The PDK used here is ASAP7 with modified .lib files: the timing, capacitance and power values were changed, while the .lef, .gds and wire RC files are unchanged. All results below are for the modified .lib, and differ from what the original PDK gives.

$ cat config.mk
export PLATFORM = asap7
export DESIGN_NAME = keypad_time_decoder
export DESIGN_NICKNAME = d
export VERILOG_FILES = /design/src/rtl/keypad_time_decoder.sv
export SDC_FILE = /design/constraint.sdc
export NUM_CORES = 1
export LEC_CHECK = 0
export ABC_AREA = 0
export BUFFER_PORTS_ARGS = -buffer_cell BUFx2_ASAP7_75t_R
export CAP_MARGIN = 20
export CORE_AREA = 1.2 1.2 8.3 8.5
export CORNER = TC
export DETAILED_ROUTE_END_ITERATION = 10
export DIE_AREA = 0 0 9.5 9.7
export PLACE_DENSITY_LB_ADDON = 0.05
export SLEW_MARGIN = 20
export SYNTH_ARGS = -nofsm -noshare
export SYNTH_HDL_FRONTEND = slang
export SYNTH_SLANG_ARGS = --single-unit
export TC_NLDM_LIB_FILES = /design/modified/asap7sc7p5t_AO_RVT_TT_nldm_211120.lib /design/modified/asap7sc7p5t_INVBUF_RVT_TT_nldm_220122.lib /design/modified/asap7sc7p5t_OA_RVT_TT_nldm_211120.lib /design/modified/asap7sc7p5t_SIMPLE_RVT_TT_nldm_211120.lib /design/modified/asap7sc7p5t_SEQ_RVT_TT_nldm_220123.lib
$ cat constraint.sdc
# times in ps, capacitances in fF
create_clock -name clk -period 550 [get_ports clk]
set_clock_uncertainty 5 [all_clocks]
set_input_delay 110 -clock clk [delete_from_list [all_inputs] [get_ports clk]]
set_output_delay 110 -clock clk [all_outputs]
set_load 0.5 [all_outputs]
$ cat src/rtl/keypad_time_decoder.sv
// keypad_time_decoder
// Receive side of the keypad encoder. In entry mode, debounced key digits
// shift into an M:SS BCD time register. In count mode, the register
// decrements once per 1 Hz tick and pulses done on reaching 0:00.
module keypad_time_decoder #(
    parameter int SEC_TENS_MAX = 5,
    parameter int MAX_DIGIT    = 9
) (
    input  logic       clk,
    input  logic       rst_n,
    input  logic [3:0] D,
    input  logic       load,
    input  logic       pgt_1Hz,
    input  logic       en,
    input  logic       clear_time,
    output logic [3:0] mins,
    output logic [3:0] sec_tens,
    output logic [3:0] sec_ones,
    output logic       zero,
    output logic       active,
    output logic       done
);

    typedef enum logic [1:0] {
        ST_ENTRY = 2'd0,
        ST_COUNT = 2'd1,
        ST_DONE  = 2'd2
    } state_t;

    localparam logic [3:0] C_SEC_TENS_MAX = 4'(SEC_TENS_MAX);
    localparam logic [3:0] C_MAX_DIGIT    = 4'(MAX_DIGIT);

    state_t     r_state;
    state_t     w_state_nxt;
    logic       r_pgt_d;
    logic [3:0] r_mins;
    logic [3:0] r_sec_tens;
    logic [3:0] r_sec_ones;
    logic       r_done;

    logic       w_edge;
    logic       w_zero;
    logic       w_key_ok;
    logic [3:0] w_dec_mins;
    logic [3:0] w_dec_sec_tens;
    logic [3:0] w_dec_sec_ones;
    logic       w_dec_zero;
    logic [3:0] w_mins_nxt;
    logic [3:0] w_sec_tens_nxt;
    logic [3:0] w_sec_ones_nxt;
    logic       w_done_nxt;

    // pgt_d resets high, so a strobe already high at reset release is not an edge
    assign w_edge   = pgt_1Hz & ~r_pgt_d;
    assign w_zero   = (r_mins == 4'd0) && (r_sec_tens == 4'd0) && (r_sec_ones == 4'd0);
    assign w_key_ok = ~load && (D <= C_MAX_DIGIT);

    // One-second BCD decrement with borrow; tens above SEC_TENS_MAX count down as entered
    always_comb begin
        w_dec_mins     = r_mins;
        w_dec_sec_tens = r_sec_tens;
        w_dec_sec_ones = r_sec_ones - 4'd1;
        if (r_sec_ones == 4'd0) begin
            w_dec_sec_ones = 4'd9;
            if (r_sec_tens != 4'd0) begin
                w_dec_sec_tens = r_sec_tens - 4'd1;
            end else begin
                w_dec_sec_tens = C_SEC_TENS_MAX;
                w_dec_mins     = r_mins - 4'd1;
            end
        end
        w_dec_zero = (w_dec_mins == 4'd0) && (w_dec_sec_tens == 4'd0) &&
                     (w_dec_sec_ones == 4'd0);
    end

    // Next state, next time digits and done pulse; clear_time overrides everything
    always_comb begin
        w_state_nxt    = r_state;
        w_mins_nxt     = r_mins;
        w_sec_tens_nxt = r_sec_tens;
        w_sec_ones_nxt = r_sec_ones;
        w_done_nxt     = 1'b0;
        if (clear_time) begin
            w_state_nxt    = ST_ENTRY;
            w_mins_nxt     = 4'd0;
            w_sec_tens_nxt = 4'd0;
            w_sec_ones_nxt = 4'd0;
        end else begin
            case (r_state)
                ST_ENTRY: begin
                    if (w_edge && w_key_ok) begin
                        w_mins_nxt     = r_sec_tens;
                        w_sec_tens_nxt = r_sec_ones;
                        w_sec_ones_nxt = D;
                    end
                    if (en && !w_zero) begin
                        w_state_nxt = ST_COUNT;
                    end
                end
                ST_COUNT: begin
                    // Pause beats a coincident tick: the tick is dropped
                    if (!en) begin
                        w_state_nxt = ST_ENTRY;
                    end else if (w_edge) begin
                        w_mins_nxt     = w_dec_mins;
                        w_sec_tens_nxt = w_dec_sec_tens;
                        w_sec_ones_nxt = w_dec_sec_ones;
                        if (w_dec_zero) begin
                            w_state_nxt = ST_DONE;
                            w_done_nxt  = 1'b1;
                        end
                    end
                end
                ST_DONE: begin
                    if (!en) begin
                        w_state_nxt = ST_ENTRY;
                    end
                end
                default: begin
                    w_state_nxt = ST_ENTRY;
                end
            endcase
        end
    end

    // State register
    always_ff @(posedge clk or negedge rst_n) begin
        if (!rst_n) begin
            r_state <= ST_ENTRY;
        end else begin
            r_state <= w_state_nxt;
        end
    end

    // Time digits, strobe delay and done pulse registers
    always_ff @(posedge clk or negedge rst_n) begin
        if (!rst_n) begin
            r_pgt_d    <= 1'b1;
            r_mins     <= 4'd0;
            r_sec_tens <= 4'd0;
            r_sec_ones <= 4'd0;
            r_done     <= 1'b0;
        end else begin
            r_pgt_d    <= pgt_1Hz;
            r_mins     <= w_mins_nxt;
            r_sec_tens <= w_sec_tens_nxt;
            r_sec_ones <= w_sec_ones_nxt;
            r_done     <= w_done_nxt;
        end
    end

    assign mins     = r_mins;
    assign sec_tens = r_sec_tens;
    assign sec_ones = r_sec_ones;
    assign zero     = w_zero;
    assign active   = (r_state == ST_COUNT);
    assign done     = r_done;

endmodule

$ cat asap7_excerpts/config.mk
# Some lines of asap7/config.mk
# The design's config.mk overrides what is set with ?=.
export DONT_USE_CELLS          = *x1p*_ASAP7* *xp*_ASAP7*
export DONT_USE_CELLS          += SDF* ICG*
export IO_PLACER_H             ?= M4
export IO_PLACER_V             ?= M5
export MIN_ROUTING_LAYER       ?= M2
export MIN_CLK_ROUTING_LAYER   ?= M4
export MAX_ROUTING_LAYER       ?= M7
$ cat asap7_excerpts/tech.lef
# Some lines of asap7/lef/asap7_tech_1x_201209.lef
LAYER M1
  TYPE ROUTING ;
  DIRECTION VERTICAL ;
  PITCH 0.036 ;
  WIDTH 0.018 ;
END M1
LAYER M2
  TYPE ROUTING ;
  DIRECTION HORIZONTAL ;
  WIDTH 0.018 ;
  PITCH 0.045 0.036 ;
END M2
LAYER M3
  TYPE ROUTING ;
  DIRECTION VERTICAL ;
  PITCH 0.036 ;
  WIDTH 0.018 ;
END M3
LAYER M4
  TYPE ROUTING ;
  DIRECTION HORIZONTAL ;
  PITCH 0.048 ;
  WIDTH 0.024 ;
END M4
LAYER M5
  TYPE ROUTING ;
  DIRECTION VERTICAL ;
  PITCH 0.048 ;
  WIDTH 0.024 ;
END M5
LAYER M6
  TYPE ROUTING ;
  DIRECTION HORIZONTAL ;
  PITCH 0.064 ;
  WIDTH 0.032 ;
END M6
LAYER M7
  TYPE ROUTING ;
  DIRECTION VERTICAL ;
  PITCH 0.064 ;
  WIDTH 0.032 ;
  TYPE ROUTING ;
  DIRECTION VERTICAL ;
END M7
# Some lines of asap7/lef/asap7sc7p5t_28_R_1x_220121a.lef
SITE asap7sc7p5t
  CLASS CORE ;
  SIZE 0.054 BY 0.270 ;
END asap7sc7p5t
$ cat asap7_excerpts/setRC.tcl
# Some lines of asap7/setRC.tcl
# Resistance in kohm and capacitance in fF, per um of wire. Final timing uses extracted values instead.
set_layer_rc -layer M2 -resistance 4.62311E-02 -capacitance 1.84542E-01
set_layer_rc -layer M3 -resistance 3.63251E-02 -capacitance 1.53955E-01
set_layer_rc -layer M4 -resistance 2.03083E-02 -capacitance 1.89434E-01
set_layer_rc -layer M5 -resistance 1.93005E-02 -capacitance 1.71593E-01
set_layer_rc -layer M6 -resistance 1.18619E-02 -capacitance 1.76146E-01
set_layer_rc -layer M7 -resistance 1.25311E-02 -capacitance 1.47030E-01
set_wire_rc -signal -resistance 3.23151E-02 -capacitance 1.73323E-01
set_wire_rc -clock -resistance 5.13971E-02 -capacitance 1.44549E-01
$ cat asap7_excerpts/modified/cells.lib
/* Modified .lib (not the original ASAP7 values) */
/* Excerpt of the modified library that the flow read. It holds, for a selection of cell families,
   the type with the most total area after synthesis (run 1). It also covers part of the worst setup
   path after synthesis (run 1). Delay tables are given for some arcs of that path, cut to the rows
   and columns near its slews and loads. Further tables are examples, with their first few index
   points only. Units and nominal conditions, the same in each file, are given once. Other cells,
   attributes and tables are omitted. */
/* /design/modified/asap7sc7p5t_AO_RVT_TT_nldm_211120.lib (modified) */
library (asap7sc7p5t_AO_RVT_TT_nldm_211120) {
  delay_model : table_lookup;
  capacitive_load_unit (1,ff);
  leakage_power_unit : "1pW";
  time_unit : "1ps";
  voltage_unit : "1V";
  nom_voltage : 0.7;
  lu_table_template (delay_template_7x7_x1) {
    variable_1 : input_net_transition;
    variable_2 : total_output_net_capacitance;
  }
  power_lut_template (power_template_7x7_x1) {
    variable_1 : input_transition_time;
    variable_2 : total_output_net_capacitance;
  }
  cell (AO32x1_ASAP7_75t_R) {
    area : 0.11664;
    leakage_power () {
      value : 73.7478;
    }
    pin (Y) {
      direction : output;
      function : "(A1 * A2 * A3) + (B1 * B2)";
      timing () {
        related_pin : "A1";
        timing_sense : positive_unate;
        timing_type : combinational;
        cell_rise (delay_template_7x7_x1) {
          index_1 ("5, 10, 20");
          index_2 ("0.72, 1.44, 2.88");
          values ( \
            "13.8561, 16.1542, 20.1806", \
            "14.6659, 16.9976, 21.0225", \
            "16.587, 18.9125, 22.9372" \
          );
        }
      }
      internal_power () {
        related_pin : "B2";
        when : "(!A1 * !A2 * !A3 * B1)";
        rise_power (power_template_7x7_x1) {
          index_1 ("5, 10");
          index_2 ("0.72, 1.44");
          values ( \
            "0.0986237, 0.102201", \
            "0.0962006, 0.0997363" \
          );
        }
      }
    }
    pin (A1) {
      direction : input;
      capacitance : 0.427039;
      rise_capacitance : 0.423734;
      fall_capacitance : 0.427039;
    }
    pin (A2) {
      direction : input;
      capacitance : 0.354341;
      rise_capacitance : 0.354341;
      fall_capacitance : 0.351205;
    }
    pin (A3) {
      direction : input;
      capacitance : 0.395528;
      rise_capacitance : 0.395528;
      fall_capacitance : 0.391893;
    }
    pin (B1) {
      direction : input;
      capacitance : 0.376593;
      rise_capacitance : 0.376593;
      fall_capacitance : 0.376581;
    }
    pin (B2) {
      direction : input;
      capacitance : 0.340963;
      rise_capacitance : 0.340963;
      fall_capacitance : 0.336153;
    }
  }
}
/* /design/modified/asap7sc7p5t_INVBUF_RVT_TT_nldm_220122.lib (modified) */
library (asap7sc7p5t_INVBUF_RVT_TT_nldm_211120) {
  lu_table_template (delay_template_7x7_x1) {
    variable_1 : input_net_transition;
    variable_2 : total_output_net_capacitance;
  }
  power_lut_template (power_template_7x7_x1) {
    variable_1 : input_transition_time;
    variable_2 : total_output_net_capacitance;
  }
  cell (BUFx2_ASAP7_75t_R) {
    area : 0.0729;
    leakage_power () {
      value : 165.075;
    }
    pin (Y) {
      direction : output;
      function : "A";
      internal_power () {
        related_pin : "A";
        rise_power (power_template_7x7_x1) {
          index_1 ("5, 10, 20");
          index_2 ("1.44, 2.88");
          values ( \
            "0.187696, 0.196672", \
            "0.18376, 0.191991", \
            "0.175566, 0.18082" \
          );
        }
      }
    }
    pin (A) {
      direction : input;
      capacitance : 0.443452;
      rise_capacitance : 0.443452;
      fall_capacitance : 0.443411;
    }
  }
  cell (BUFx6f_ASAP7_75t_R) {
    area : 0.1458;
    pin (Y) {
      direction : output;
      function : "A";
      timing () {
        related_pin : "A";
        timing_sense : positive_unate;
        timing_type : combinational;
        cell_rise (delay_template_7x7_x1) {
          index_1 ("5, 10, 20");
          index_2 ("2.88, 5.76, 11.52");
          values ( \
            "8.96023, 10.4373, 13.0314", \
            "10.0161, 11.4902, 14.0879", \
            "12.0326, 13.5006, 16.0876" \
          );
        }
      }
    }
    pin (A) {
      direction : input;
      capacitance : 0.998382;
      rise_capacitance : 0.997403;
      fall_capacitance : 0.998382;
    }
  }
  cell (INVx1_ASAP7_75t_R) {
    area : 0.04374;
    leakage_power () {
      value : 43.9966;
    }
    pin (Y) {
      direction : output;
      function : "!A";
      timing () {
        related_pin : "A";
        timing_sense : negative_unate;
        timing_type : combinational;
        cell_rise (delay_template_7x7_x1) {
          index_1 ("5, 10, 20");
          index_2 ("0.72, 1.44, 2.88");
          values ( \
            "6.83808, 9.74284, 15.4197", \
            "8.61237, 11.4997, 17.1398", \
            "11.4773, 15.1159, 20.953" \
          );
        }
      }
    }
    pin (A) {
      direction : input;
      capacitance : 0.52074;
      rise_capacitance : 0.52074;
      fall_capacitance : 0.520503;
    }
  }
}
/* /design/modified/asap7sc7p5t_OA_RVT_TT_nldm_211120.lib (modified) */
library (asap7sc7p5t_OA_RVT_TT_nldm_211120) {
  lu_table_template (delay_template_7x7_x1) {
    variable_1 : input_net_transition;
    variable_2 : total_output_net_capacitance;
  }
  cell (OA31x2_ASAP7_75t_R) {
    area : 0.2187;
    leakage_power () {
      value : 149.075;
    }
    pin (Y) {
      direction : output;
      function : "(A1 * B1) + (A2 * B1) + (A3 * B1)";
      timing () {
        related_pin : "A1";
        timing_sense : positive_unate;
        timing_type : combinational;
        cell_rise (delay_template_7x7_x1) {
          index_1 ("5, 10, 20");
          index_2 ("1.44, 2.88");
          values ( \
            "16.3515, 18.72", \
            "17.1945, 19.5585", \
            "19.0046, 21.3713" \
          );
        }
      }
    }
    pin (A1) {
      direction : input;
      capacitance : 0.643682;
      rise_capacitance : 0.631861;
      fall_capacitance : 0.643682;
    }
    pin (A2) {
      direction : input;
      capacitance : 0.647011;
      rise_capacitance : 0.636375;
      fall_capacitance : 0.647011;
    }
    pin (A3) {
      direction : input;
      capacitance : 0.776457;
      rise_capacitance : 0.776457;
      fall_capacitance : 0.775384;
    }
    pin (B1) {
      direction : input;
      capacitance : 0.366314;
      rise_capacitance : 0.366314;
      fall_capacitance : 0.360656;
    }
  }
}
/* /design/modified/asap7sc7p5t_SIMPLE_RVT_TT_nldm_211120.lib (modified) */
library (asap7sc7p5t_SIMPLE_RVT_TT_nldm_211120) {
  lu_table_template (delay_template_7x7_x1) {
    variable_1 : input_net_transition;
    variable_2 : total_output_net_capacitance;
  }
  cell (AND2x4_ASAP7_75t_R) {
    area : 0.1458;
    pin (Y) {
      direction : output;
      function : "(A * B)";
      timing () {
        related_pin : "A";
        timing_sense : positive_unate;
        timing_type : combinational;
        cell_rise (delay_template_7x7_x1) {
          index_1 ("10, 20, 40");
          index_2 ("2.88, 5.76, 11.52");
          values ( \
            "19.0561, 22.4402, 28.3398", \
            "21.1872, 24.5581, 30.4651", \
            "24.6966, 28.1735, 34.1386" \
          );
        }
      }
    }
    pin (A) {
      direction : input;
      capacitance : 1.11487;
      rise_capacitance : 1.11487;
      fall_capacitance : 1.09015;
    }
    pin (B) {
      direction : input;
      capacitance : 1.07519;
      rise_capacitance : 1.07414;
      fall_capacitance : 1.07519;
    }
  }
  cell (AND4x1_ASAP7_75t_R) {
    area : 0.10206;
    leakage_power () {
      value : 78.3086;
    }
    pin (Y) {
      direction : output;
      function : "(A * B * C * D)";
    }
    pin (A) {
      direction : input;
      capacitance : 0.648136;
      rise_capacitance : 0.646875;
      fall_capacitance : 0.648136;
    }
    pin (B) {
      direction : input;
      capacitance : 0.602248;
      rise_capacitance : 0.602248;
      fall_capacitance : 0.589874;
    }
    pin (C) {
      direction : input;
      capacitance : 0.598741;
      rise_capacitance : 0.598741;
      fall_capacitance : 0.584338;
    }
    pin (D) {
      direction : input;
      capacitance : 0.618879;
      rise_capacitance : 0.618879;
      fall_capacitance : 0.604734;
    }
  }
  cell (AND5x2_ASAP7_75t_R) {
    area : 0.2916;
    pin (Y) {
      direction : output;
      function : "(A * B * C * D * E)";
      timing () {
        related_pin : "E";
        timing_sense : positive_unate;
        timing_type : combinational;
        cell_rise (delay_template_7x7_x1) {
          index_1 ("5, 10");
          index_2 ("5.76, 11.52, 23.04");
          values ( \
            "46.6717, 58.9755, 81.3301", \
            "47.7681, 60.1053, 82.437" \
          );
        }
      }
    }
    pin (A) {
      direction : input;
      capacitance : 1.08718;
      rise_capacitance : 1.0808;
      fall_capacitance : 1.08718;
    }
    pin (B) {
      direction : input;
      capacitance : 1.03438;
      rise_capacitance : 1.03438;
      fall_capacitance : 0.997166;
    }
    pin (C) {
      direction : input;
      capacitance : 1.06582;
      rise_capacitance : 1.06582;
      fall_capacitance : 1.02789;
    }
    pin (D) {
      direction : input;
      capacitance : 1.0329;
      rise_capacitance : 1.0329;
      fall_capacitance : 0.988281;
    }
    pin (E) {
      direction : input;
      capacitance : 1.01908;
      rise_capacitance : 1.01908;
      fall_capacitance : 0.976202;
    }
  }
  cell (NAND2x1_ASAP7_75t_R) {
    area : 0.08748;
    leakage_power () {
      value : 61.1278;
    }
    pin (Y) {
      direction : output;
      function : "(!A) + (!B)";
      timing () {
        related_pin : "A";
        timing_sense : negative_unate;
        timing_type : combinational;
        cell_rise (delay_template_7x7_x1) {
          index_1 ("5, 10, 20");
          index_2 ("0.72, 1.44");
          values ( \
            "8.50922, 10.9399", \
            "9.91585, 12.4263", \
            "12.9156, 15.3787" \
          );
        }
      }
    }
    pin (A) {
      direction : input;
      capacitance : 1.0694;
      rise_capacitance : 1.0694;
      fall_capacitance : 1.03029;
    }
    pin (B) {
      direction : input;
      capacitance : 1.06956;
      rise_capacitance : 1.06795;
      fall_capacitance : 1.06956;
    }
  }
  cell (OR3x1_ASAP7_75t_R) {
    area : 0.08748;
    leakage_power () {
      value : 99.7744;
    }
    pin (Y) {
      direction : output;
      function : "(A) + (B) + (C)";
      timing () {
        related_pin : "A";
        timing_sense : positive_unate;
        timing_type : combinational;
        cell_rise (delay_template_7x7_x1) {
          index_1 ("5, 10, 20");
          index_2 ("0.72, 1.44");
          values ( \
            "7.98282, 9.819", \
            "8.98824, 10.8209", \
            "10.7132, 12.5504" \
          );
        }
      }
    }
    pin (A) {
      direction : input;
      capacitance : 0.556018;
      rise_capacitance : 0.556018;
      fall_capacitance : 0.554047;
    }
    pin (B) {
      direction : input;
      capacitance : 0.519878;
      rise_capacitance : 0.509238;
      fall_capacitance : 0.519878;
    }
    pin (C) {
      direction : input;
      capacitance : 0.520147;
      rise_capacitance : 0.508515;
      fall_capacitance : 0.520147;
    }
  }
  cell (TIEHIx1_ASAP7_75t_R) {
    area : 0.04374;
    leakage_power () {
      value : 0.938211;
    }
    pin (H) {
      direction : output;
      function : "1";
    }
  }
}
/* /design/modified/asap7sc7p5t_SEQ_RVT_TT_nldm_220123.lib (modified) */
library (asap7sc7p5t_SEQ_RVT_TT_nldm_220123) {
  lu_table_template (delay_template_7x7) {
    variable_1 : input_net_transition;
    variable_2 : total_output_net_capacitance;
  }
  power_lut_template (passive_power_template_7x1) {
    variable_1 : input_transition_time;
  }
  cell (DFFASRHQNx1_ASAP7_75t_R) {
    area : 0.37908;
    leakage_power () {
      value : 372.236;
    }
    pin (QN) {
      direction : output;
      function : "IQN";
      timing () {
        related_pin : "CLK";
        timing_sense : non_unate;
        timing_type : rising_edge;
        cell_rise (delay_template_7x7) {
          index_1 ("5, 10, 20");
          index_2 ("0.72, 1.44, 2.88");
          values ( \
            "28.7202, 31.6247, 36.4009", \
            "29.686, 32.5895, 37.369", \
            "31.565, 34.4782, 39.2526" \
          );
        }
      }
    }
    pin (CLK) {
      direction : input;
      capacitance : 0.36569;
      rise_capacitance : 0.36569;
      fall_capacitance : 0.364266;
      internal_power () {
        when : "(!D * !RESETN * !SETN * !QN)";
        rise_power (passive_power_template_7x1) {
          index_1 ("5, 10");
          values ( \
            "0.3845, 0.380316" \
          );
        }
      }
    }
    pin (D) {
      direction : input;
      capacitance : 0.443726;
      rise_capacitance : 0.443726;
      fall_capacitance : 0.441416;
    }
    pin (RESETN) {
      direction : input;
      capacitance : 0.584434;
      rise_capacitance : 0.584434;
      fall_capacitance : 0.582486;
    }
    pin (SETN) {
      direction : input;
      capacitance : 0.852766;
      rise_capacitance : 0.85102;
      fall_capacitance : 0.852766;
    }
    ff (IQN,IQNN) {
      clear : "!SETN";
      clocked_on : "CLK";
      next_state : "!D";
      preset : "!RESETN";
    }
  }
}
# results with the modified .lib
# Cells and area after synthesis (run 1), for the excerpt's cell types
# cell_type count area_um2
set synth_cells_by_type {}
lappend synth_cells_by_type {DFFASRHQNx1 16 6.065}
lappend synth_cells_by_type {AO32x1 12 1.400}
lappend synth_cells_by_type {BUFx2 13 0.948}
lappend synth_cells_by_type {AND4x1 9 0.919}
lappend synth_cells_by_type {INVx1 20 0.875}
lappend synth_cells_by_type {BUFx6f 4 0.583}
lappend synth_cells_by_type {NAND2x1 6 0.525}
lappend synth_cells_by_type {OA31x2 2 0.437}
lappend synth_cells_by_type {AND5x2 1 0.292}
lappend synth_cells_by_type {OR3x1 3 0.262}
lappend synth_cells_by_type {AND2x4 1 0.146}
lappend synth_cells_by_type {TIEHIx1 1 0.044}
lappend synth_cells_by_type {{types not in the excerpt (23)} 59 6.794}
lappend synth_cells_by_type {total 147 19.289}

# Cell delays on the worst setup path before layout (run 1)
# No wires, ideal clock.
dict set report synth_path_start {
  path_kind {reg-to-output}
  launch_clk_at_ps 0.0
}
# cell_type arc edge_in_out in_slew_ps fanout load_fF cell_delay_ps
set synth_path_arcs {}
lappend synth_path_arcs {DFFASRHQNx1 {CLK -> QN} {rise -> rise} 0.0 1 1.00 28.9}
lappend synth_path_arcs {BUFx6f {A -> Y} {rise -> rise} 12.3 9 5.25 11.7}
lappend synth_path_arcs {AND4x2 {D -> Y} {rise -> rise} 7.4 6 6.07 46.4}
lappend synth_path_arcs {AND2x4 {A -> Y} {rise -> rise} 34.9 2 1.37 22.0}
lappend synth_path_arcs {AND5x2 {E -> Y} {rise -> rise} 8.5 2 1.26 37.8}
dict set report synth_path_end {
  arrival_ps 146.8
  required_time_ps 435.0
  path_slack_ps 288.2
}

# results with the modified .lib
==> flow_metrics.py, run 1 <==
metrics = {
    "power": {
        "powerDensity_nw_per_um2": 5218,
        "leakage_uw": 0.01341,
        "vdd.ir_drop.worst_v": 0.0008086,
    },
    "clocking": {
        "post_cts_resized": 0,
        "numCtsBuffers": 3,
        "cts-root-buf": "BUFx2",
        "postCtsSetupBuffers": 0,
        "htree_num_levels": 1,
        "cts.clk_slew.worst_paths_ps": 15,
        "cts_max_path_buffers": 2,
        "hold_buffers": 0,
        "cts_tree": "done",
        "worstSkewPairLatency_ps": 25,
        "cts.sinks": 16,
    },
    "logic_synthesis": {
        "syn_area_per_cell_um2": 0.1312,
        "ys_ff_latch": 16,
        "netlist_instances": 147,
        "syn_area_um2": 19.29,
        "ys_seq_area_share_pct": 31.44,
        "yosysUniqueCellTypes": 35,
        "yosysWarningCount": 1,
    },
    "layout": {
        "fin_area_um2": 21.64,
        "fillers": 277,
        "final_nets": 181,
        "insertedDiodeCount": 0,
        "area_growth_pct": 12.17,
        "ff_latch_area_um2": 6.065,
        "drive_gt1_share_pct": 31.95,
        "multi_input_area_um2": 10.51,
    },
    "sta": {
        "finalCritPeriodShare_pct": 61.26,
        "setup_viol": 0,
        "rsz0062_at_grt": "false",
        "maxSlewHeadroom_pct": 63.16,
        "fin_ws_ps": 213.0,
        "tightest_slew_ps": 117.9,
        "tns_ps": 0,
        "drv_slew": 0,
        "fmaxAchievable_ghz": 2.968,
        "min_period_ps": 337.0,
        "hold_viol_final": 0,
    },
    "flow_run": {
        "cap_violations": 0,
    },
    "placement": {
        "hpwl_um": 357.8,
        "io_buffers": 24,
        "dp_slack_ps": 243.8,
        "post_dp_cell_area_um2": 21.42,
        "gp_congestion": 0.5287,
    },
    "setup_path": {
        "reg2reg_from": "r_state[0]",
        "endpoint_kind": "output pin",
        "worstRegToRegCells": 5,
        "worstReg2RegEnd": "sec_ones[0]",
        "criticalPathCategory": "reg -> out",
        "path_max_fanout": 14,
        "start_kind": "flop",
        "cp_data_arrival_time_ps": 222,
        "regToRegSetupSlack_ps": 311,
        "critical_path_required_ps": 435,
    },
    "grt": {
        "track_usage_pct": 6.312,
        "grt.overflow.total": 0,
        "grt_max_degree": 19,
        "grt_use_m4_pct": 1.790,
        "grt-busiest-layer": "M2",
        "use_m2_pct": 14.41,
        "use_m3_pct": 12.69,
        "grt_pass1_vias": 1351,
        "grt_pass1_wl_um": 733,
    },
    "route": {
        "via_per_inst": 7.100,
        "vias": 1569,
        "firstDrtPassIters": 3,
        "drc": 0,
        "ant_nets": 0,
        "wl_per_cell_um": 2.145,
        "routed_wl_um": 474,
        "drt-initial-drc-count": 27,
    },
    "hold_path": {
        "hold_depth": 1,
        "hp-start": "r_state[0]",
        "hp-class": "reg -> reg",
        "min_to": "r_state[0]",
    },
    "die": {
        "pin_count": 25,
        "core-area_um2": 49.28,
        "die_x_um": 9.500,
        "die_area_um2": 92.15,
        "start_util_pct": 39.14,
        "die_h_um": 9.700,
        "rows": 26,
    },
    "run_status": {
        "outcome": "finished clean",
    },
}
## area by class of cell
cell class              count  share of cell area [%]
multi-input cells          90                   48.59
clock buffers               3                   1.011
repair buffers             24                   8.086
well taps                  52                   7.008
tie cells                  16                   3.235
inverters                  20                   4.043
flip-flops and latches     16                   28.03
## synth_stat cells (all sizes together)
cell / instances / area (um2)
AOI211: 1 / 0.1750
AND4: 13 / 1.385
AOI221: 1 / 0.2041
OAI22: 2 / 0.2916
OR2: 2 / 0.1750
OA31: 2 / 0.4374
INV: 20 / 0.8748
AND2: 8 / 0.7582
AO31: 1 / 0.2333
OR4: 3 / 0.3208
OR3: 3 / 0.2624
BUF: 20 / 1.793
AO32: 12 / 1.400
OAI21: 3 / 0.3499
AO221: 3 / 0.4520
AND5: 5 / 0.7582
AO211: 1 / 0.2333
AND3: 6 / 0.5249
AOI21: 1 / 0.1166
DFFASRHQN: 16 / 6.065
TIEHI: 1 / 0.04374
NAND2: 6 / 0.5249
AO21: 6 / 0.5249
AO22: 1 / 0.1312
OA211: 3 / 0.3499
NAND3: 3 / 0.4811
OA21: 3 / 0.3062
OR5: 1 / 0.1166
## worst max path at each step
stage / endpoint / slack [ps] / startpoint
3_3_place_gp: active / 250 / r_state[0]
2_1_floorplan: zero / 288 / sec_ones[1]
4_1_cts: active / 216 / r_state[0]
6_report: active / 213 / r_state[0]
5_1_grt: active / 205 / r_state[0]
3_5_place_dp: active / 244 / r_state[0]
## stage by stage
step	hold slack [ps]	utilization [%]	cells	power, uW
2_1_floorplan	32.01	-	162	91.84
3_3_place_gp	34.99	43.46	218	97.97
3_5_place_dp	36.44	43.46	218	97.90
4_1_cts	36.09	43.91	221	113.6
5_1_grt	38.05	43.91	221	117.6
6_report	35.77	43.91	221	112.9
## registers in the layout, summed over array words and instances, names as in the netlist
name	count
r_pgt_d	1
sec_ones	4
mins	4
r_state	2
sec_tens	4
done	1
## report_power, final
| group | leakage, uW | internal [uW] | switching [uW] | total (uW) |
|---|---|---|---|---|
| clock | 0.000248 | 6.18 | 9.38 | 15.6 |
| combinational | 0.0101 | 32.3 | 22.8 | 55.1 |
| sequential | 0.00307 | 37.0 | 5.27 | 42.2 |
| total | 0.0134 | 75.4 | 37.5 | 113 |
## logic make-up (layout without fill, tap and decap cells)
kind of cell	after synthesis	after routing	synth area share [%]
other	1	16	0.2268
DFF	16	16	31.44
AOI/OAI and AO/OA	40	40	26.98
and+or+nand+nor	50	50	27.51
buffers and inverters	40	47	13.83
## critical path: stages, from the launching register on
cell,delay [ps]
DFFASRHQNx1,42
INVx1,48
NAND2x1,47
INVx1,41
BUFx2,17
## layer usage
metal | wire length [um] | share of wire [%] | up-vias
M7 | 0 | 0 | -
M6 | 0 | 0 | 0
M5 | 11 | 2.3 | 0
M4 | 37 | 7.8 | 18
M3 | 242 | 51 | 91
M2 | 183 | 39 | 887
M1 | - | - | 573
## cells in the final DEF, fill, tap and decap left out, types with 4 or more instances in the layout
cell / instances
AND2x2: 7
AND3x1: 6
AND4x1: 9
AND4x2: 4
AND5x1: 4
AO21x1: 6
AO32x1: 12
BUFx2: 27
DFFASRHQNx1: 16
INVx1: 20
NAND2x1: 6
TIEHIx1: 16
No activity file was read; power rests on OpenSTA's default activity.
==> inputs of run 2 (changes only) <==
==> constraint.sdc (replaced) <==
# times in ps, capacitances in fF
create_clock -name clk -period 310 [get_ports clk]
set_clock_uncertainty 5 [all_clocks]
set_input_delay 62 -clock clk [delete_from_list [all_inputs] [get_ports clk]]
set_output_delay 62 -clock clk [all_outputs]
set_load 0.5 [all_outputs]
# results with the modified .lib
==> flow_metrics.py, run 2 (synthesis gave the netlist of run 1 again) <==
metrics = {
    "route": {
        "routed_wl_um": 479,
        "via_per_inst": 7.107,
        "drc": 0,
        "vias": 1599,
        "dr_wl_m3_um": 232,
        "drt-initial-drc-count": 59,
        "wl_per_cell_um": 2.129,
        "wl_m2_um": 192,
        "firstDrtPassIters": 3,
        "wl_m4_um": 42,
        "ant_nets": 0,
    },
    "setup_path": {
        "start_kind": "flop",
        "path_buf_inv": 1,
        "critical_path_required_ps": 243,
        "path_max_fanout": 9,
        "slowest_delay_ps": 52,
        "endpoint_kind": "output pin",
        "cp_data_arrival_time_ps": 201,
        "crit_slowest_cell": "AND4x2",
        "crit_chain": "AND4x2 -> AND2x4 -> AND5x2 -> BUFx2",
        "cp_top_family": "simple AND/OR/NAND/NOR gates",
        "criticalPathCategory": "reg -> out",
    },
    "hold_path": {
        "hp-class": "in -> reg",
    },
    "placement": {
        "io_buffers": 24,
        "gp_congestion": 0.5236,
        "dp.cells": 221,
        "post_dp_cell_area_um2": 21.68,
        "hpwl_um": 354,
    },
    "clocking": {
        "cts.sinks": 16,
        "postCtsSetupBuffers": 0,
        "htree_num_levels": 1,
        "post_cts_resized": 0,
        "cts-root-buf": "BUFx2",
        "cts.clk_slew.worst_paths_ps": 17,
        "cts_max_path_buffers": 2,
        "cts_tree": "done",
        "numCtsBuffers": 3,
        "worstSkewPairLatency_ps": 25,
        "hold_buffers": 0,
    },
    "sta": {
        "drv_slew": 0,
        "tns_ps": 0,
        "min_period_ps": 267.9,
        "setup_viol": 0,
        "rsz0062_at_grt": "false",
        "finalCritPeriodShare_pct": 86.43,
        "tightest_slew_ps": 62.17,
        "maxSlewHeadroom_pct": 80.57,
        "hold_viol_final": 0,
        "fmaxAchievable_ghz": 3.732,
    },
    "die": {
        "rows": 26,
        "core-area_um2": 49.28,
        "pin_count": 25,
        "die_area_um2": 92.15,
        "die_h_um": 9.700,
        "die_x_um": 9.500,
        "start_util_pct": 39.14,
    },
    "layout": {
        "layout_commonest_cell": "BUFx2",
        "insertedDiodeCount": 0,
        "final_nets": 184,
        "fin_area_um2": 22.07,
        "area_growth_pct": 14.44,
        "fillers": 283,
        "mostFrequentLayoutCells": "BUFx2 (27), INVx1 (20), DFFASRHQNx1 (16), TIEHIx1 (16), AO32x1 (12)",
        "stdcell_count": 225,
        "drive_gt1_share_pct": 33.53,
    },
    "grt": {
        "grt_pass1_wl_um": 753,
        "grt_max_degree": 17,
        "track_usage_pct": 6.387,
        "grt_pass1_vias": 1425,
        "grt.overflow.total": 0,
    },
    "flow_run": {
        "cap_violations": 0,
    },
    "power": {
        "leakage_uw": 0.01417,
        "powerDensity_nw_per_um2": 9746,
        "power_uw": 215.1,
        "vdd.ir_drop.worst_v": 0.001965,
    },
    "run_status": {
        "outcome": "finished clean",
    },
}
run 2: final cells by class:
cell class / count / area, um2 / area share (%)
Sequential cell: 16 / 6.065 / 27.48
Inverter: 20 / 0.8748 / 3.963
Multi-Input combinational cell: 90 / 10.51 / 47.62
Clock buffer: 4 / 0.3937 / 1.783
Timing Repair Buffer: 27 / 2.012 / 9.115
Tap cell: 52 / 1.516 / 6.869
Tie cell: 16 / 0.6998 / 3.170
run 2: through the flow:
stage | setup slack, ps | hold WS, ps | utilization [%]
after floorplan | 96.22 | 32.01 | -
after global placement | 73.00 | 34.73 | 43.99
after detailed placement | 72.12 | 34.83 | 43.99
after CTS | 43.34 | 34.08 | 44.79
after global routing | 38.02 | 33.10 | 44.79
final | 42.07 | 34.94 | 44.79
run 2: metal layers:
layer / share of wire, % / GRT usage (%)
M6: 0 / 0
M5: 2.5 / 1.688
M2: 40 / 15.15
M4: 8.8 / 1.611
M3: 48 / 12.49
M7: 0 / 0
run 2: final timing paths:
| check | cells past startpoint | slack [ps] | startpoint | endpoint |
|---|---|---|---|---|
| hold reg to reg | 1 | 35 | sec_tens[1] | sec_tens[1] |
| setup / recovery | 4 | 42 | sec_ones[1] | zero |
| hold / removal | 1 | 35 | pgt_1Hz | r_pgt_d |
| min in group asynchronous | 1 | 36 | rst_n | r_state[1] |
| setup reg to reg | 4 | 109 | sec_ones[1] | r_state[1] |
| max in group asynchronous | 1 | 245 | rst_n | r_pgt_d |
run 2: where the power goes:
part / leakage (uW) / switching (uW) / internal [uW]
combinational: 0.0106 / 41.2 / 58.9
clock: 0.000536 / 18.0 / 22.5
sequential: 0.00307 / 9.03 / 65.5
==> inputs of run 3 (changes only) <==
--- a/config.mk
+++ b/config.mk
@@ -8,11 +8,12 @@
 export ABC_AREA = 0
 export BUFFER_PORTS_ARGS = -buffer_cell BUFx2_ASAP7_75t_R
 export CAP_MARGIN = 20
-export CORE_AREA = 1.2 1.2 8.3 8.5
+export CORE_AREA = 1.2 1.2 7 10.1
 export CORNER = TC
 export DETAILED_ROUTE_END_ITERATION = 10
-export DIE_AREA = 0 0 9.5 9.7
+export DIE_AREA = 0 0 8.2 11.3
 export PLACE_DENSITY_LB_ADDON = 0.05
+export RECOVER_POWER = 25
 export SLEW_MARGIN = 20
 export SYNTH_ARGS = -nofsm -noshare
 export SYNTH_HDL_FRONTEND = slang
# results with the modified .lib
==> flow_metrics.py, run 3 (synthesis gave the netlist of run 1 again) <==
metrics = {
    "run_status": {
        "outcome": "finished clean",
    },
    "placement": {
        "gp_congestion": 0.5110,
        "io_buffers": 24,
        "hpwl_um": 364.9,
        "dp_slack_ps": 72.60,
    },
    "sta": {
        "hold_viol_final": 0,
        "fmaxAchievable_ghz": 3.755,
        "fin_ws_ps": 43.65,
        "tightest_slew_ps": 60.99,
        "rsz0062_at_grt": "false",
        "drv_slew": 0,
        "tns_ps": 0,
        "setup_viol": 0,
        "maxSlewHeadroom_pct": 80.94,
        "finalCritPeriodShare_pct": 85.92,
        "min_period_ps": 266.3,
    },
    "flow_run": {
        "cap_violations": 0,
    },
    "clocking": {
        "cts-root-buf": "BUFx2",
        "cts.sinks": 16,
        "cts_max_path_buffers": 2,
        "post_cts_resized": 0,
        "hold_buffers": 0,
        "cts.clk_slew.worst_paths_ps": 18,
        "htree_num_levels": 1,
        "cts_tree": "done",
        "worstSkewPairLatency_ps": 26,
        "postCtsSetupBuffers": 0,
        "numCtsBuffers": 3,
    },
    "route": {
        "firstDrtPassIters": 6,
        "ant_nets": 0,
        "via_per_inst": 6.591,
        "wl_m2_um": 171,
        "wl_m4_um": 38,
        "drt-initial-drc-count": 40,
        "dr_wl_m3_um": 259,
        "wl_per_cell_um": 2.038,
        "routed.top_layer": "M5",
        "routed_wl_um": 483,
        "drc": 0,
        "vias": 1562,
    },
    "hold_path": {
        "hp-class": "in -> reg",
    },
    "power": {
        "power_switching_uw": 68.23,
        "clkPwrFrac_pct": 18.7,
        "p_seq_share_pct": 34.6,
        "powerDensity_nw_per_um2": 9594,
        "power_uw": 215.1,
        "vdd.ir_drop.worst_v": 0.003539,
        "combPwrFrac_pct": 46.7,
        "sw_frac_of_total_pct": 31.71,
        "leakage_uw": 0.01417,
        "intPower_uw": 146.9,
    },
    "setup_path": {
        "cp_data_arrival_time_ps": 199,
        "critical_path_required_ps": 243,
        "criticalPathCategory": "reg -> out",
        "endpoint_kind": "output pin",
        "path_max_fanout": 9,
        "start_kind": "flop",
    },
    "layout": {
        "final_nets": 184,
        "drive_gt1_share_pct": 33.53,
        "insertedDiodeCount": 0,
        "fillers": 279,
        "mostFrequentLayoutCells": "BUFx2 (27), INVx1 (20), DFFASRHQNx1 (16), TIEHIx1 (16), AO32x1 (12)",
        "area_growth_pct": 16.25,
        "layout_commonest_cell": "BUFx2",
    },
    "die": {
        "die_x_um": 8.200,
        "die_h_um": 11.30,
        "core-area_um2": 49.46,
        "start_util_pct": 39.00,
        "rows": 32,
        "pin_count": 25,
        "die_area_um2": 92.66,
    },
    "grt": {
        "grt_pass1_vias": 1438,
        "grt_max_degree": 17,
        "grt.overflow.total": 0,
        "grt_pass1_wl_um": 744,
        "track_usage_pct": 6.499,
    },
}
run 3: cell counts in the layout (fill, tap and decap cells not counted):
Identical to the previous run, type by type.
run 3: metrics by stage:
| step | util, % | cell area (um2) | hold WS [ps] | std cells |
|---|---|---|---|---|
| floorplan | - | 19.95 | 32.01 | 162 |
| global placement | 44.55 | 22.03 | 34.38 | 233 |
| detailed placement | 44.55 | 22.03 | 35.94 | 233 |
| CTS | 45.34 | 22.42 | 33.72 | 237 |
| global route | 45.34 | 22.42 | 32.37 | 237 |
| finish | 45.34 | 22.42 | 33.87 | 237 |
run 3: cell type report:
cell class / count / area, um2 / area share [%]
tie: 16 / 0.6998 / 3.121
timing repair buffer: 27 / 2.012 / 8.973
clock buffer: 4 / 0.3937 / 1.756
tap: 64 / 1.866 / 8.323
sequential: 16 / 6.065 / 27.05
multi-input combinational: 90 / 10.51 / 46.88
inverter: 20 / 0.8748 / 3.901
run 3: worst paths after layout:
path                       cells after the start          end  slack, ps        start
hold reg to reg                                1  sec_tens[1]         36  sec_tens[1]
max in group asynchronous                      1      r_pgt_d        246        rst_n
min in group asynchronous                      1      mins[1]         35        rst_n
hold / removal                                 1      r_pgt_d         34      pgt_1Hz
setup / recovery                               4         zero         44  sec_ones[1]
setup reg to reg                               4  sec_tens[3]        111   r_state[1]
run 3: critical path, cell delays in order, from the launching register on:
cell and delay, ps:
DFFASRHQNx1 47, AND4x2 52, AND2x4 23, AND5x2 38, BUFx2 12
run 3: power groups by stage:
| stage | combinational (uW) | sequential [uW] | clock [uW] |
|---|---|---|---|
| floorplan | 91.7 | 71.2 | 0 |
| detailed placement | 100 | 75.8 | 0 |
| global route | 105 | 74.8 | 43.1 |
| CTS | 101 | 74.3 | 41.4 |
| global placement | 101 | 75.7 | 0 |
| finish | 100 | 74.4 | 40.3 |
run 3: layer usage:
layer,GRT usage (%),up-vias
M7,0,-
M4,1.517,18
M3,14.63,87
M6,0,0
M1,-,580
M5,1.608,0
M2,13.48,877
